[src/rtl/dbus_arbiter.sv]
// Two-master data-bus arbiter (core D-bus m0, debug SBA m1) onto one slave port.
// Define DBUS_ARB_RR_EN for round-robin ties; otherwise m1 has fixed priority.
module dbus_arbiter #(
    parameter int TIMEOUT_CYCLES = 255
) (
    input  logic        clk,
    input  logic        rst_n,

    input  logic        m0_bstart,
    input  logic [31:0] m0_addr,
    input  logic        m0_ttype,
    input  logic [1:0]  m0_tsize,
    input  logic [31:0] m0_wdata,
    output logic [31:0] m0_rdata,
    output logic        m0_bdone,
    output logic        m0_berr,

    input  logic        m1_bstart,
    input  logic [31:0] m1_addr,
    input  logic        m1_ttype,
    input  logic [1:0]  m1_tsize,
    input  logic [31:0] m1_wdata,
    output logic [31:0] m1_rdata,
    output logic        m1_bdone,
    output logic        m1_berr,

    output logic        s_bstart,
    output logic [31:0] s_addr,
    output logic        s_ttype,
    output logic [1:0]  s_tsize,
    output logic [31:0] s_wdata,
    input  logic [31:0] s_rdata,
    input  logic        s_bdone,

    output logic [1:0]  grant
);

    localparam logic [15:0] TMO_LAST = 16'(TIMEOUT_CYCLES - 1);

    typedef enum logic [1:0] {
        IDLE  = 2'd0,
        ISSUE = 2'd1,
        WAIT  = 2'd2,
        DONE  = 2'd3
    } state_t;

    state_t state;
    state_t state_nx;

    logic [15:0] cnt;
    logic        req_any;
    logic        pick_m1;

    logic        do_latch;
    logic        do_issue;
    logic        do_count;
    logic        do_release;
    logic        hit;
    logic        tmo;
    logic        finish;

    logic [31:0] sel_addr;
    logic        sel_ttype;
    logic [1:0]  sel_tsize;
    logic [31:0] sel_wdata;

    assign req_any = m0_bstart | m1_bstart;

`ifdef DBUS_ARB_RR_EN
    // rr_m1 set means m1 wins the next tie; it follows whoever finished last
    logic rr_m1;

    always_ff @(posedge clk or negedge rst_n) begin
        if (!rst_n) begin
            rr_m1 <= 1'b0;
        end else if (state == DONE) begin
            rr_m1 <= grant[0];
        end
    end

    always_comb begin
        pick_m1 = m1_bstart & (~m0_bstart | rr_m1);
    end
`else
    always_comb begin
        pick_m1 = m1_bstart;
    end
`endif

    always_comb begin
        sel_addr  = m0_addr;
        sel_ttype = m0_ttype;
        sel_tsize = m0_tsize;
        sel_wdata = m0_wdata;
        unique case (1'b1)
            pick_m1: begin
                sel_addr  = m1_addr;
                sel_ttype = m1_ttype;
                sel_tsize = m1_tsize;
                sel_wdata = m1_wdata;
            end
            default: begin
            end
        endcase
    end

    // state register
    always_ff @(posedge clk or negedge rst_n) begin
        if (!rst_n) begin
            state <= IDLE;
        end else begin
            state <= state_nx;
        end
    end

    // next-state logic
    always_comb begin
        state_nx = state;
        unique case (state)
            IDLE:  if (req_any) state_nx = ISSUE;
            ISSUE: state_nx = WAIT;
            WAIT:  if (finish) state_nx = DONE;
            DONE:  state_nx = IDLE;
            default: state_nx = IDLE;
        endcase
    end

    // output / control decode
    always_comb begin
        do_latch   = 1'b0;
        do_issue   = 1'b0;
        do_count   = 1'b0;
        do_release = 1'b0;
        hit        = 1'b0;
        tmo        = 1'b0;
        unique case (state)
            IDLE:  do_latch = req_any;
            ISSUE: do_issue = 1'b1;
            WAIT: begin
                hit      = s_bdone;
                tmo      = ~s_bdone & (cnt == TMO_LAST);
                do_count = ~s_bdone & (cnt != TMO_LAST);
            end
            DONE:  do_release = 1'b1;
            default: begin
            end
        endcase
    end

    assign finish = hit | tmo;

    always_ff @(posedge clk or negedge rst_n) begin
        if (!rst_n) begin
            grant   <= 2'b00;
            s_addr  <= 32'd0;
            s_ttype <= 1'b0;
            s_tsize <= 2'd0;
            s_wdata <= 32'd0;
        end else if (do_latch) begin
            grant   <= pick_m1 ? 2'b10 : 2'b01;
            s_addr  <= sel_addr;
            s_ttype <= sel_ttype;
            s_tsize <= sel_tsize;
            s_wdata <= sel_wdata;
        end else if (do_release) begin
            grant   <= 2'b00;
        end
    end

    // s_bstart is registered, giving the two-cycle request latency
    always_ff @(posedge clk or negedge rst_n) begin
        if (!rst_n) begin
            s_bstart <= 1'b0;
        end else begin
            s_bstart <= do_issue;
        end
    end

    always_ff @(posedge clk or negedge rst_n) begin
        if (!rst_n) begin
            cnt <= 16'd0;
        end else if (do_issue) begin
            cnt <= 16'd0;
        end else if (do_count) begin
            cnt <= cnt + 16'd1;
        end
    end

    // completion is registered on WAIT exit so it is visible during DONE
    always_ff @(posedge clk or negedge rst_n) begin
        if (!rst_n) begin
            m0_bdone <= 1'b0;
            m0_berr  <= 1'b0;
            m0_rdata <= 32'd0;
            m1_bdone <= 1'b0;
            m1_berr  <= 1'b0;
            m1_rdata <= 32'd0;
        end else begin
            m0_bdone <= finish & grant[0];
            m0_berr  <= tmo & grant[0];
            m0_rdata <= (hit & grant[0]) ? s_rdata : 32'd0;
            m1_bdone <= finish & grant[1];
            m1_berr  <= tmo & grant[1];
            m1_rdata <= (hit & grant[1]) ? s_rdata : 32'd0;
        end
    end

endmodule

[config.mk]
export PLATFORM = ihp-sg13g2
export DESIGN_NAME = dbus_arbiter
export DESIGN_NICKNAME = d
export VERILOG_FILES = /design/src/rtl/dbus_arbiter.sv
export SDC_FILE = /design/constraint.sdc
export NUM_CORES = 1
export LEC_CHECK = 0
export BUFFER_PORTS_ARGS = -buffer_cell sg13g2_buf_2
export CAP_MARGIN = 20
export CORE_ASPECT_RATIO = 0.8
export CORE_MARGIN = 25
export CORE_UTILIZATION = 30
export CTS_CLUSTER_SIZE = 5
export DETAILED_ROUTE_END_ITERATION = 10
export PLACE_DENSITY = 0.52
export SLEW_MARGIN = 5
export SYNTH_ARGS = -nofsm -noshare
export SYNTH_HDL_FRONTEND = slang
export SYNTH_SLANG_ARGS = --single-unit
[constraint.sdc]
create_clock -name clk -period 2.35 [get_ports clk]
set_input_delay 0.1175 -clock clk [delete_from_list [all_inputs] [get_ports clk]]
set_output_delay 0.1175 -clock clk [all_outputs]
set_load 0.01 [all_outputs]
[ihp-sg13g2_excerpts/config.mk]
# Excerpt of ihp-sg13g2/config.mk
# The design's config.mk overrides what is set with ?=.
export DONT_USE_CELLS += \
sg13g2_lgcp_1 \
sg13g2_sighold \
sg13g2_slgcp_1 \
sg13g2_dfrbp_2
export IO_PLACER_V ?= Metal2
export IO_PLACER_H ?= Metal3
export MIN_ROUTING_LAYER    ?= Metal2
export MAX_ROUTING_LAYER    ?= Metal5
[ihp-sg13g2_excerpts/tech.lef]
# Excerpt of ihp-sg13g2/lef/sg13g2_tech.lef
LAYER Metal2
  TYPE ROUTING ;
  DIRECTION VERTICAL ;
  PITCH 0.48 ;
  WIDTH 0.20 ;
END Metal2
LAYER Metal3
  TYPE ROUTING ;
  DIRECTION HORIZONTAL ;
  PITCH 0.42 ;
  WIDTH 0.20 ;
END Metal3
LAYER Metal4
  TYPE ROUTING ;
  DIRECTION VERTICAL ;
  PITCH 0.48 ;
  WIDTH 0.20 ;
END Metal4
LAYER Metal5
  TYPE ROUTING ;
  DIRECTION HORIZONTAL ;
  PITCH 0.42 ;
  WIDTH 0.20 ;
END Metal5
# Excerpt of ihp-sg13g2/lef/sg13g2_stdcell.lef
SITE CoreSite
  CLASS CORE ;
  SIZE 0.48 BY 3.78 ;
END CoreSite
[ihp-sg13g2_excerpts/setRC.tcl]
# Excerpt of ihp-sg13g2/setRC.tcl
# kohm/um and pF/um, for estimates until the routed wires are extracted.
set_layer_rc -layer Metal2 -resistance 2.53519E-03 -capacitance 1.69121E-04
set_layer_rc -layer Metal3 -resistance 1.54329E-03 -capacitance 1.82832E-04
set_layer_rc -layer Metal4 -resistance 6.31424E-04 -capacitance 1.66454E-04
set_layer_rc -layer Metal5 -resistance 6.84051E-04 -capacitance 8.57431E-05
set_wire_rc -signal -resistance 2.07259E-03 -capacitance 1.73072E-04
set_wire_rc -clock -resistance 2.48603E-03 -capacitance 1.44812E-04
[ihp-sg13g2_excerpts/cells.lib]
/* Parts of the Liberty data used for synthesis and timing (excerpt, values as in the source).
   Cells: for some kinds of gate, the type with the most instances after synthesis. It also covers
   part of the worst setup path after synthesis. Some of that path's arcs have their delay table,
   with only the index points near the path's slews and loads. Where several tables fit an arc's
   edges, the slowest sets its delay; tables that set no delay on this path are left out. Everything
   else is left out. */
/* ihp-sg13g2/lib/sg13g2_stdcell_typ_1p20V_25C.lib */
library (sg13g2_stdcell_typ_1p20V_25C) {
  delay_model : table_lookup;
  capacitive_load_unit (1,pf);
  leakage_power_unit : "1pW";
  time_unit : "1ns";
  voltage_unit : "1V";
  input_threshold_pct_fall : 50;
  input_threshold_pct_rise : 50;
  nom_temperature : 25;
  nom_voltage : 1.2;
  output_threshold_pct_fall : 50;
  output_threshold_pct_rise : 50;
  slew_lower_threshold_pct_fall : 20;
  slew_lower_threshold_pct_rise : 20;
  slew_upper_threshold_pct_fall : 80;
  slew_upper_threshold_pct_rise : 80;
  operating_conditions (sg13g2_stdcell_typ_1p20V_25C) {
    process : 1;
    temperature : 25;
    voltage : 1.2;
  }
  lu_table_template (TIMING_DELAY_7x7ds1) {
    variable_1 : input_net_transition;
    variable_2 : total_output_net_capacitance;
  }
  cell (sg13g2_a21oi_1) {
    area : 9.072;
    cell_leakage_power : 114.477;
    pin (Y) {
      direction : "output";
      function : "!((A1*A2)+B1)";
    }
    pin (A1) {
      direction : "input";
      capacitance : 0.00301392;
      rise_capacitance : 0.00298592;
      fall_capacitance : 0.00304192;
    }
    pin (A2) {
      direction : "input";
      capacitance : 0.00304949;
      rise_capacitance : 0.00309582;
      fall_capacitance : 0.00300316;
    }
    pin (B1) {
      direction : "input";
      capacitance : 0.00287829;
      rise_capacitance : 0.0029488;
      fall_capacitance : 0.00280779;
    }
  }
  cell (sg13g2_and2_1) {
    area : 9.072;
    cell_leakage_power : 137.61;
    pin (X) {
      direction : "output";
      function : "(A*B)";
    }
    pin (A) {
      direction : "input";
      capacitance : 0.00254256;
      rise_capacitance : 0.00254437;
      fall_capacitance : 0.00254074;
    }
    pin (B) {
      direction : "input";
      capacitance : 0.00253612;
      rise_capacitance : 0.0025895;
      fall_capacitance : 0.00248274;
    }
  }
  cell (sg13g2_buf_1) {
    area : 7.2576;
    cell_leakage_power : 110.317;
    pin (X) {
      direction : "output";
      function : "A";
    }
    pin (A) {
      direction : "input";
      capacitance : 0.00226339;
      rise_capacitance : 0.00229273;
      fall_capacitance : 0.00223405;
    }
  }
  cell (sg13g2_dfrbpq_1) {
    area : 48.9888;
    cell_leakage_power : 510.516;
    pin (Q) {
      direction : "output";
      function : "IQ";
      timing () {
        related_pin : "CLK";
        timing_sense : non_unate;
        timing_type : rising_edge;
        cell_rise (TIMING_DELAY_7x7ds1) {
          index_1 ("0.0186, 0.0966, 0.174");
          index_2 ("0.001, 0.0234");
          values ( \
            "0.156312, 0.221556", \
            "0.193883, 0.259702", \
            "0.219552, 0.28525" \
          );
        }
      }
    }
    pin (CLK) {
      direction : "input";
      capacitance : 0.00276968;
      rise_capacitance : 0.00296935;
      fall_capacitance : 0.00253673;
    }
    pin (D) {
      direction : "input";
      capacitance : 0.00141962;
      rise_capacitance : 0.00140953;
      fall_capacitance : 0.00142972;
    }
    pin (RESET_B) {
      direction : "input";
      capacitance : 0.00508666;
      rise_capacitance : 0.00509659;
      fall_capacitance : 0.00507838;
    }
    ff (IQ,IQN) {
      clear : "RESET_B'";
      clocked_on : "CLK";
      next_state : "D";
    }
  }
  cell (sg13g2_mux2_1) {
    area : 18.144;
    pin (X) {
      direction : "output";
      function : "(!S*A0)+(S*A1)";
      timing () {
        related_pin : "S";
        timing_sense : negative_unate;
        timing_type : combinational;
        when : "(A0 * !A1)";
        cell_rise (TIMING_DELAY_7x7ds1) {
          index_1 ("0.0966, 0.174, 0.3294");
          index_2 ("0.001, 0.0234");
          values ( \
            "0.148863, 0.218209", \
            "0.169573, 0.238893", \
            "0.198968, 0.268352" \
          );
        }
      }
    }
    pin (A0) {
      direction : "input";
      capacitance : 0.00278055;
      rise_capacitance : 0.00282301;
      fall_capacitance : 0.00273808;
    }
    pin (A1) {
      direction : "input";
      capacitance : 0.00288461;
      rise_capacitance : 0.0029269;
      fall_capacitance : 0.00284232;
    }
    pin (S) {
      direction : "input";
      capacitance : 0.00505031;
      rise_capacitance : 0.00509659;
      fall_capacitance : 0.00500403;
    }
  }
  cell (sg13g2_nand4_1) {
    area : 10.8864;
    pin (Y) {
      direction : "output";
      function : "!(A*B*C*D)";
      timing () {
        related_pin : "C";
        timing_sense : negative_unate;
        timing_type : combinational;
        cell_fall (TIMING_DELAY_7x7ds1) {
          index_1 ("0.0186, 0.0966, 0.174, 0.3294");
          index_2 ("0.001, 0.0234, 0.039");
          values ( \
            "0.0791897, 0.257114, 0.379621", \
            "0.10484, 0.287102, 0.410026", \
            "0.122763, 0.31317, 0.436788", \
            "0.149237, 0.359991, 0.487556" \
          );
        }
      }
    }
    pin (A) {
      direction : "input";
      capacitance : 0.00287103;
      rise_capacitance : 0.00290247;
      fall_capacitance : 0.00283958;
    }
    pin (B) {
      direction : "input";
      capacitance : 0.00301034;
      rise_capacitance : 0.00310698;
      fall_capacitance : 0.00291369;
    }
    pin (C) {
      direction : "input";
      capacitance : 0.00302907;
      rise_capacitance : 0.00313842;
      fall_capacitance : 0.00291972;
    }
    pin (D) {
      direction : "input";
      capacitance : 0.00299934;
      rise_capacitance : 0.00312127;
      fall_capacitance : 0.00287742;
    }
  }
  cell (sg13g2_nor2_1) {
    area : 7.2576;
    cell_leakage_power : 82.9235;
    pin (Y) {
      direction : "output";
      function : "!(A+B)";
    }
    pin (A) {
      direction : "input";
      capacitance : 0.00304068;
      rise_capacitance : 0.00301218;
      fall_capacitance : 0.00306918;
    }
    pin (B) {
      direction : "input";
      capacitance : 0.00291906;
      rise_capacitance : 0.00299277;
      fall_capacitance : 0.00284534;
    }
  }
  cell (sg13g2_nor4_2) {
    area : 21.7728;
    pin (Y) {
      direction : "output";
      function : "!(A+B+C+D)";
      timing () {
        related_pin : "C";
        timing_sense : negative_unate;
        timing_type : combinational;
        cell_rise (TIMING_DELAY_7x7ds1) {
          index_1 ("0.0966, 0.174");
          index_2 ("0.001, 0.0468");
          values ( \
            "0.115165, 0.392629", \
            "0.13108, 0.416917" \
          );
        }
      }
    }
    pin (A) {
      direction : "input";
      capacitance : 0.00575888;
      rise_capacitance : 0.00569235;
      fall_capacitance : 0.0058254;
    }
    pin (B) {
      direction : "input";
      capacitance : 0.00571716;
      rise_capacitance : 0.00569981;
      fall_capacitance : 0.0057345;
    }
    pin (C) {
      direction : "input";
      capacitance : 0.00567206;
      rise_capacitance : 0.00570015;
      fall_capacitance : 0.00564397;
    }
    pin (D) {
      direction : "input";
      capacitance : 0.00553397;
      rise_capacitance : 0.00571868;
      fall_capacitance : 0.00534926;
    }
  }
}
=== Yosys cells after proc, flatten, opt, wreduce, memory -nomap -nowiden ===
Index checks and enable logic that the tools add are counted.

* Register bits after elaboration: 156
* Word-level logic and storage cells: 57
* Input port bits: 171
* Output and inout port bits: 138

* Equality and inequality tests: 7
* $add $sub $neg: 1
* Bitwise gates (word level): 11
* Reduce and logical (&&, ||, !) cells: 4
* Multiplexer cells: 20

{| class="wikitable"
|+ Operator list
! cell !! number
|-
| $mux W32 || 4
|-
| $mux W16 || 2
|-
| $add A16 B1 Y16 const B || 1
|-
| $eq A16 B8 Y1 const B || 1
|-
| $ne A16 B8 Y1 const B || 1
|-
| $mux W2 || 6
|-
| $and A1 B1 Y1 || 8
|-
| $pmux W2 S4 || 1
|-
| $mux W1 || 7
|-
| $eq A2 B2 Y1 const B || 2
|-
| $ne A2 B2 Y1 const B || 2
|-
| $reduce_bool A2 Y1 || 2
|-
| $eq A2 B1 Y1 const B || 1
|-
| $logic_not A2 Y1 || 1
|-
| $or A1 B1 Y1 || 2
|-
| $reduce_and A2 Y1 || 1
|-
| $not A1 Y1 || 1
|}

=== Depth between registers and ports, before layout ===
* Depth in word-level cells: 6
* Depth in mapped cells: 7
* Gate-level depth less buffers: 4

=== Least setup slack after synthesis ===
No wires, ideal clock.

* Kind: reg-to-reg
* From: reg cnt[3]
* To: reg cnt[15]
* Arrival time: 962 ps
* Slack: 1270 ps
* Data required time: 2232 ps
* Library setup time: 118 ps
* Period minus slack after synthesis: 1080 ps
* Buffers on the path: 0
* Cell stages (with the launch flop): 5
* Cell sequence: dfrbpq_1 nand4_1 nor4_2 nand4_1 mux2_1

* Longest elaborated chain between the ends: 4
* Elaborated cells on any way between the ends: 7
* Classes of those cells: add/sub: 1; eq/ne: 1; mux: 3; bitwise: 1; reduce/logical: 1

{| class="wikitable"
|+ RTL lines
! element !! RTL line !! text
|-
| from (decl) || 50 || <nowiki>logic [15:0] cnt;</nowiki>
|-
| from (signal assigned) || 185 || <nowiki>cnt <= cnt + 16'd1;</nowiki>
|-
| parallel branches: the longest is 4 deep, another holds $add A16 B1 Y16 || - ||
|}

Several ways; the timed one is not identified. The select of a mux whose other input is x is not followed.
A chain may end at the register's enable or synchronous reset.

=== Final worst setup path ===
* From: reg state[1]
* To: reg s_addr[31]

* Longest elaborated chain between the ends: 2

{| class="wikitable"
|+ RTL lines
! element !! RTL line !! text
|-
| from (decl) || 47 || <nowiki>state_t state;</nowiki>
|-
| from (signal assigned) || 112 || <nowiki>state <= state_nx;</nowiki>
|-
| $logic_not A2 Y1 || 136 || <nowiki>unique case (state)</nowiki>
|-
| $mux W1 || 136 ||
|-
| to (signal assigned) || 161 || <nowiki>s_addr <= sel_addr;</nowiki>
|-
| to (decl) || 28 || <nowiki>output logic [31:0] s_addr,</nowiki>
|}

No other way between the ends.

=== The excerpt's cells in the synthesized netlist ===
{| class="wikitable"
|+ Cells by type
! library cell !! number !! area of all instances (sq um)
|-
| dfrbpq_1 || 156 || 7642.3
|-
| a21oi_1 || 142 || 1288.2
|-
| nor2_1 || 83 || 602.4
|-
| and2_1 || 68 || 616.9
|-
| buf_1 || 31 || 225.0
|-
| nand4_1 || 4 || 43.5
|-
| mux2_1 || 3 || 54.4
|-
| nor4_2 || 1 || 21.8
|-
| types not in the excerpt (21) || 151 || 1467.8
|-
| all cells || 639 || 11962.3
|}

=== Cell delays on the worst setup path before layout ===
No wires, ideal clock.

* Kind: reg-to-reg
* Launch clock arrival: 0.0000 ns

{| class="wikitable"
|+ Arc by arc
! library cell !! arc !! transitions !! input transition (ns) !! load capacitance (pF) !! cell delay (ns)
|-
| dfrbpq_1 || CLK to Q || rise to rise || 0.0000 || 0.0144 || 0.1863
|-
| nand4_1 || C to Y || rise to fall || 0.0686 || 0.0111 || 0.1768
|-
| nor4_2 || C to Y || fall to rise || 0.1606 || 0.0237 || 0.2694
|-
| nand4_1 || C to Y || rise to fall || 0.2643 || 0.0050 || 0.1743
|-
| mux2_1 || S to X || fall to rise || 0.1139 || 0.0014 || 0.1548
|}

* Arrival time: 0.9616 ns
* Data required time: 2.2319 ns
* Slack: 1.2702 ns

==> metrics.md <==
| Metric | Value |
|---|---|
| Unrepaired setup endpoints after global routing | false |
| DPL Wire Length | 27600 um |
| Crit-path slowest cell | nor2b_1 |
| Antenna violations before repair | 0 |
| DP Area | 15100 um2 |
| Grt Metal4 use | 0.250% |
| Inserted Diodes | 0 |
| Worst hold slack | 0.00397 ns |
| Clock power share | 30.0% |
| Simple-gate share of the synthesized area | 19.8% |
| H-tree level count | 5 |
| Leak | 1410 nW |
| Final Util | 48.6% |
| Least-Margin Pin Slew | 0.617 ns |
| Core area | 38700 um2 |
| Net switching power | 2.16 mW |
| Worst Path Max Fanout | 7 |
| Sw Ratio | 22.3% |
| Cells after Synth | 639 |
| Top post-synthesis cells by area | dfrbpq_1 (64%), a21oi_1 (11%), nor2b_1 (5.6%) |
| Post-CTS Setup Repair Bufs | 0 |
| Area grow syn2layout | 57.4% |
| Setup CP Type | register to register |
| Synth Register Bits | 156 |
| Total internal power | 7.54 mW |
| Worst-path cell chain | nor2_1, nor2b_1, buf_4, buf_1, nor2_1, a21oi_1 |
| Hold Fails Final Rpt | 0 |
| Yosys warns | 1 |
| Non-filler cells, final | 1175 |
| All-Layer GR Usage | 7.30% |
| Die height | 229 um |
| Final WS setup | 0.825 ns |
| Remaining DRCs | 0 |
| Post-route minimum period | 1.53 ns |
| Share of the synthesized area in the top cell type | 63.9% |
| Via Count | 6150 |
| Clock skew | 0.00717 ns |
| Final Cell Area | 18800 um2 |
| Power consumption | 9.70 mW |
| Layout Nets | 1344 |
| Gates resized, CTS repair | 0 |
| Clock Root Buffer | buf_8 |
| Final setup viols | 0 |
| GP Congestion | 0.567 |
| Critical Path AT | 1.76 ns |
| Pwr Density | 515 nW/um2 |
| Metal3 Use GR | 11.2% |
| Netlist cell types | 29 |
| Final Cycle Share | 64.9% |
| Max-cap violations | 0 |
| Worst EP required | 2.58 ns |
| # placed instances | 985 |
| Worst setup EP type | register |
| WL final | 35000 um |
| Syn nets | 810 |
| IO Count | 309 |
| F_max | 656 MHz |
| Compound-Gate Fraction of Synth Area | 11.6% |
| Syn avg cell area | 18.7 um2 |
| Cell Area, Synth | 12000 um2 |
| Commonest non-fill, non-tap cell in the layout | buf_2 |
| CTS tree | built |
| Crit-path most repeated cell | nor2_1 |
| Vias/cell | 5.23 |
| Xor and xnor area share after synthesis | 0.849% |
| CTS Hold Buffers Added | 134 |
| Clock Sinks | 156 |
| Hold WC Path Type | input port to register |
| Sequential share of power | 49.2% |
| Starting Density | 30.9% |
| Number of global-route vias before repair | 6675 |
| Slew Viols, Final | 0 |
| Largest family of logic cells by synthesized area | simple AND/OR/NAND/NOR gates |
| GR Layer Usage Metal2 | 18.5% |
| Wire per inst | 29.8 um |
| Post-route setup TNS | 0 ns |
| # port buffers | 308 |
| Worst vdd ir | 7850 uV |
| Antenna-violating nets left | 0 |
| Tap Count | 0 |
| DRT iter0 DRCs | 268 |
| Grt total ovfl | 0 |
| Max-fanout violation count | 1 |
| Max Buffers Root-to-Sink | 3 |
| First-pass GRT wire length | 50900 um |
| Die Area | 62500 um2 |
| Share of cells above drive strength 1 | 31.4% |
| Pre-CTS WS | 0.755 ns |
| Seq/Total Area, Yosys | 63.9% |
| Clock transition at path regs | 0.02 ns |
| Chip width | 273 um |
| Skew-Pair Late Insertion Delay | 0.37 ns |
| Combinational cell fraction of total power | 20.8% |
| Busiest grt layer | Metal2 |
| Max incr delay on CP | 0.53 ns |
| DRT Pass-1 Iters | 4 |
| Row count | 46 |
| Largest net degree at the start of global routing | 17 |
| Status | finished with violations |
| Failing checks | fanout limit |
| Max_slew headroom | 75.4% |
| CTS buffer count | 49 |
| Commonest cells after routing, fill and taps aside | buf_2 (313), dfrbpq_1 (156), a21oi_1 (142), dlygate4sd3_1 (137), nor2_1 (83) |
| Post-synth top area cell | dfrbpq_1 |
| CP startpoint kind | register |
| Mux cell area share after synthesis | 0.455% |
[cell usage after synthesis]
library cell / number
a21o_1: 1
a21oi_1: 142
a22oi_1: 1
and2_1: 68
and3_1: 2
and4_1: 2
buf_1: 31
buf_2: 17
buf_8: 1
dfrbpq_1: 156
inv_1: 2
mux2_1: 3
nand2_1: 8
nand2b_1: 4
nand2b_2: 1
nand3_1: 6
nand3b_1: 5
nand4_1: 4
nor2_1: 83
nor2b_1: 74
nor3_1: 5
nor4_1: 1
nor4_2: 1
o21ai_1: 8
or2_1: 2
or3_1: 2
or4_1: 2
xnor2_1: 2
xor2_1: 5
[flip-flops by register name (all words and copies together) (netlist names), 2 cells and up]
name,count
m1_rdata,32
s_tsize,2
cnt,16
m0_rdata,32
state,2
grant,2
s_addr,32
s_wdata,32
[worst max-delay path, delay by kind of cell, from the launching register on]
kind | cells | cell delay (ns)
compound gates | 1 | 0.08
buf+inv | 2 | 0.40
simple gates | 3 | 0.69
flops | 1 | 0.22
[area by class of cell]
type	instances	area (um2)
clock inverter	4	21.8
sequential	156	7640
fill	2211	19900
timing repair buffer	532	5740
multi-input combinational	432	3910
inverter	2	10.9
clock buffer	49	1500
[power by group through the flow]
stage	Sequential [mW]	Clock (mW)	Combinational, mW
after floorplan	4.89	0	0.725
after global placement	4.79	0	1.88
after detailed placement	4.80	0	1.89
after CTS	4.78	2.96	2.05
after global routing	4.83	3.08	2.25
final	4.77	2.91	2.02
[final timing paths]
check	cells past startpoint	from	to	slack, ns
hold / removal	3	m1_addr[23]	s_addr[23]$_DFFE_PN0P_	0.004
hold reg to reg	2	s_wdata[10]$_DFFE_PN0P_	s_wdata[10]$_DFFE_PN0P_	0.30
max in group asynchronous	4	rst_n	s_wdata[23]$_DFFE_PN0P_	1.63
setup reg to reg	6	state[1]$_DFFE_PN0P_	s_addr[31]$_DFFE_PN0P_	0.82
min in group asynchronous	1	rst_n	m1_rdata[26]$_DFF_PN0_	0.02
setup / recovery	6	state[1]$_DFFE_PN0P_	s_addr[31]$_DFFE_PN0P_	0.82
[cell families after synthesis]
kind of cell    count (synthesis)
simple gates                  270
flops                         156
compound gates                152
buf+inv                        51
xor+xnor                        7
mux                             3
[per-layer routing]
layer,vias up,routed length (um)
Metal1,3314,-
Metal3,38,14700
Metal4,0,360
Metal2,2798,20000
Metal5,-,0
Note: power is estimated with default switching activity, not from simulation.
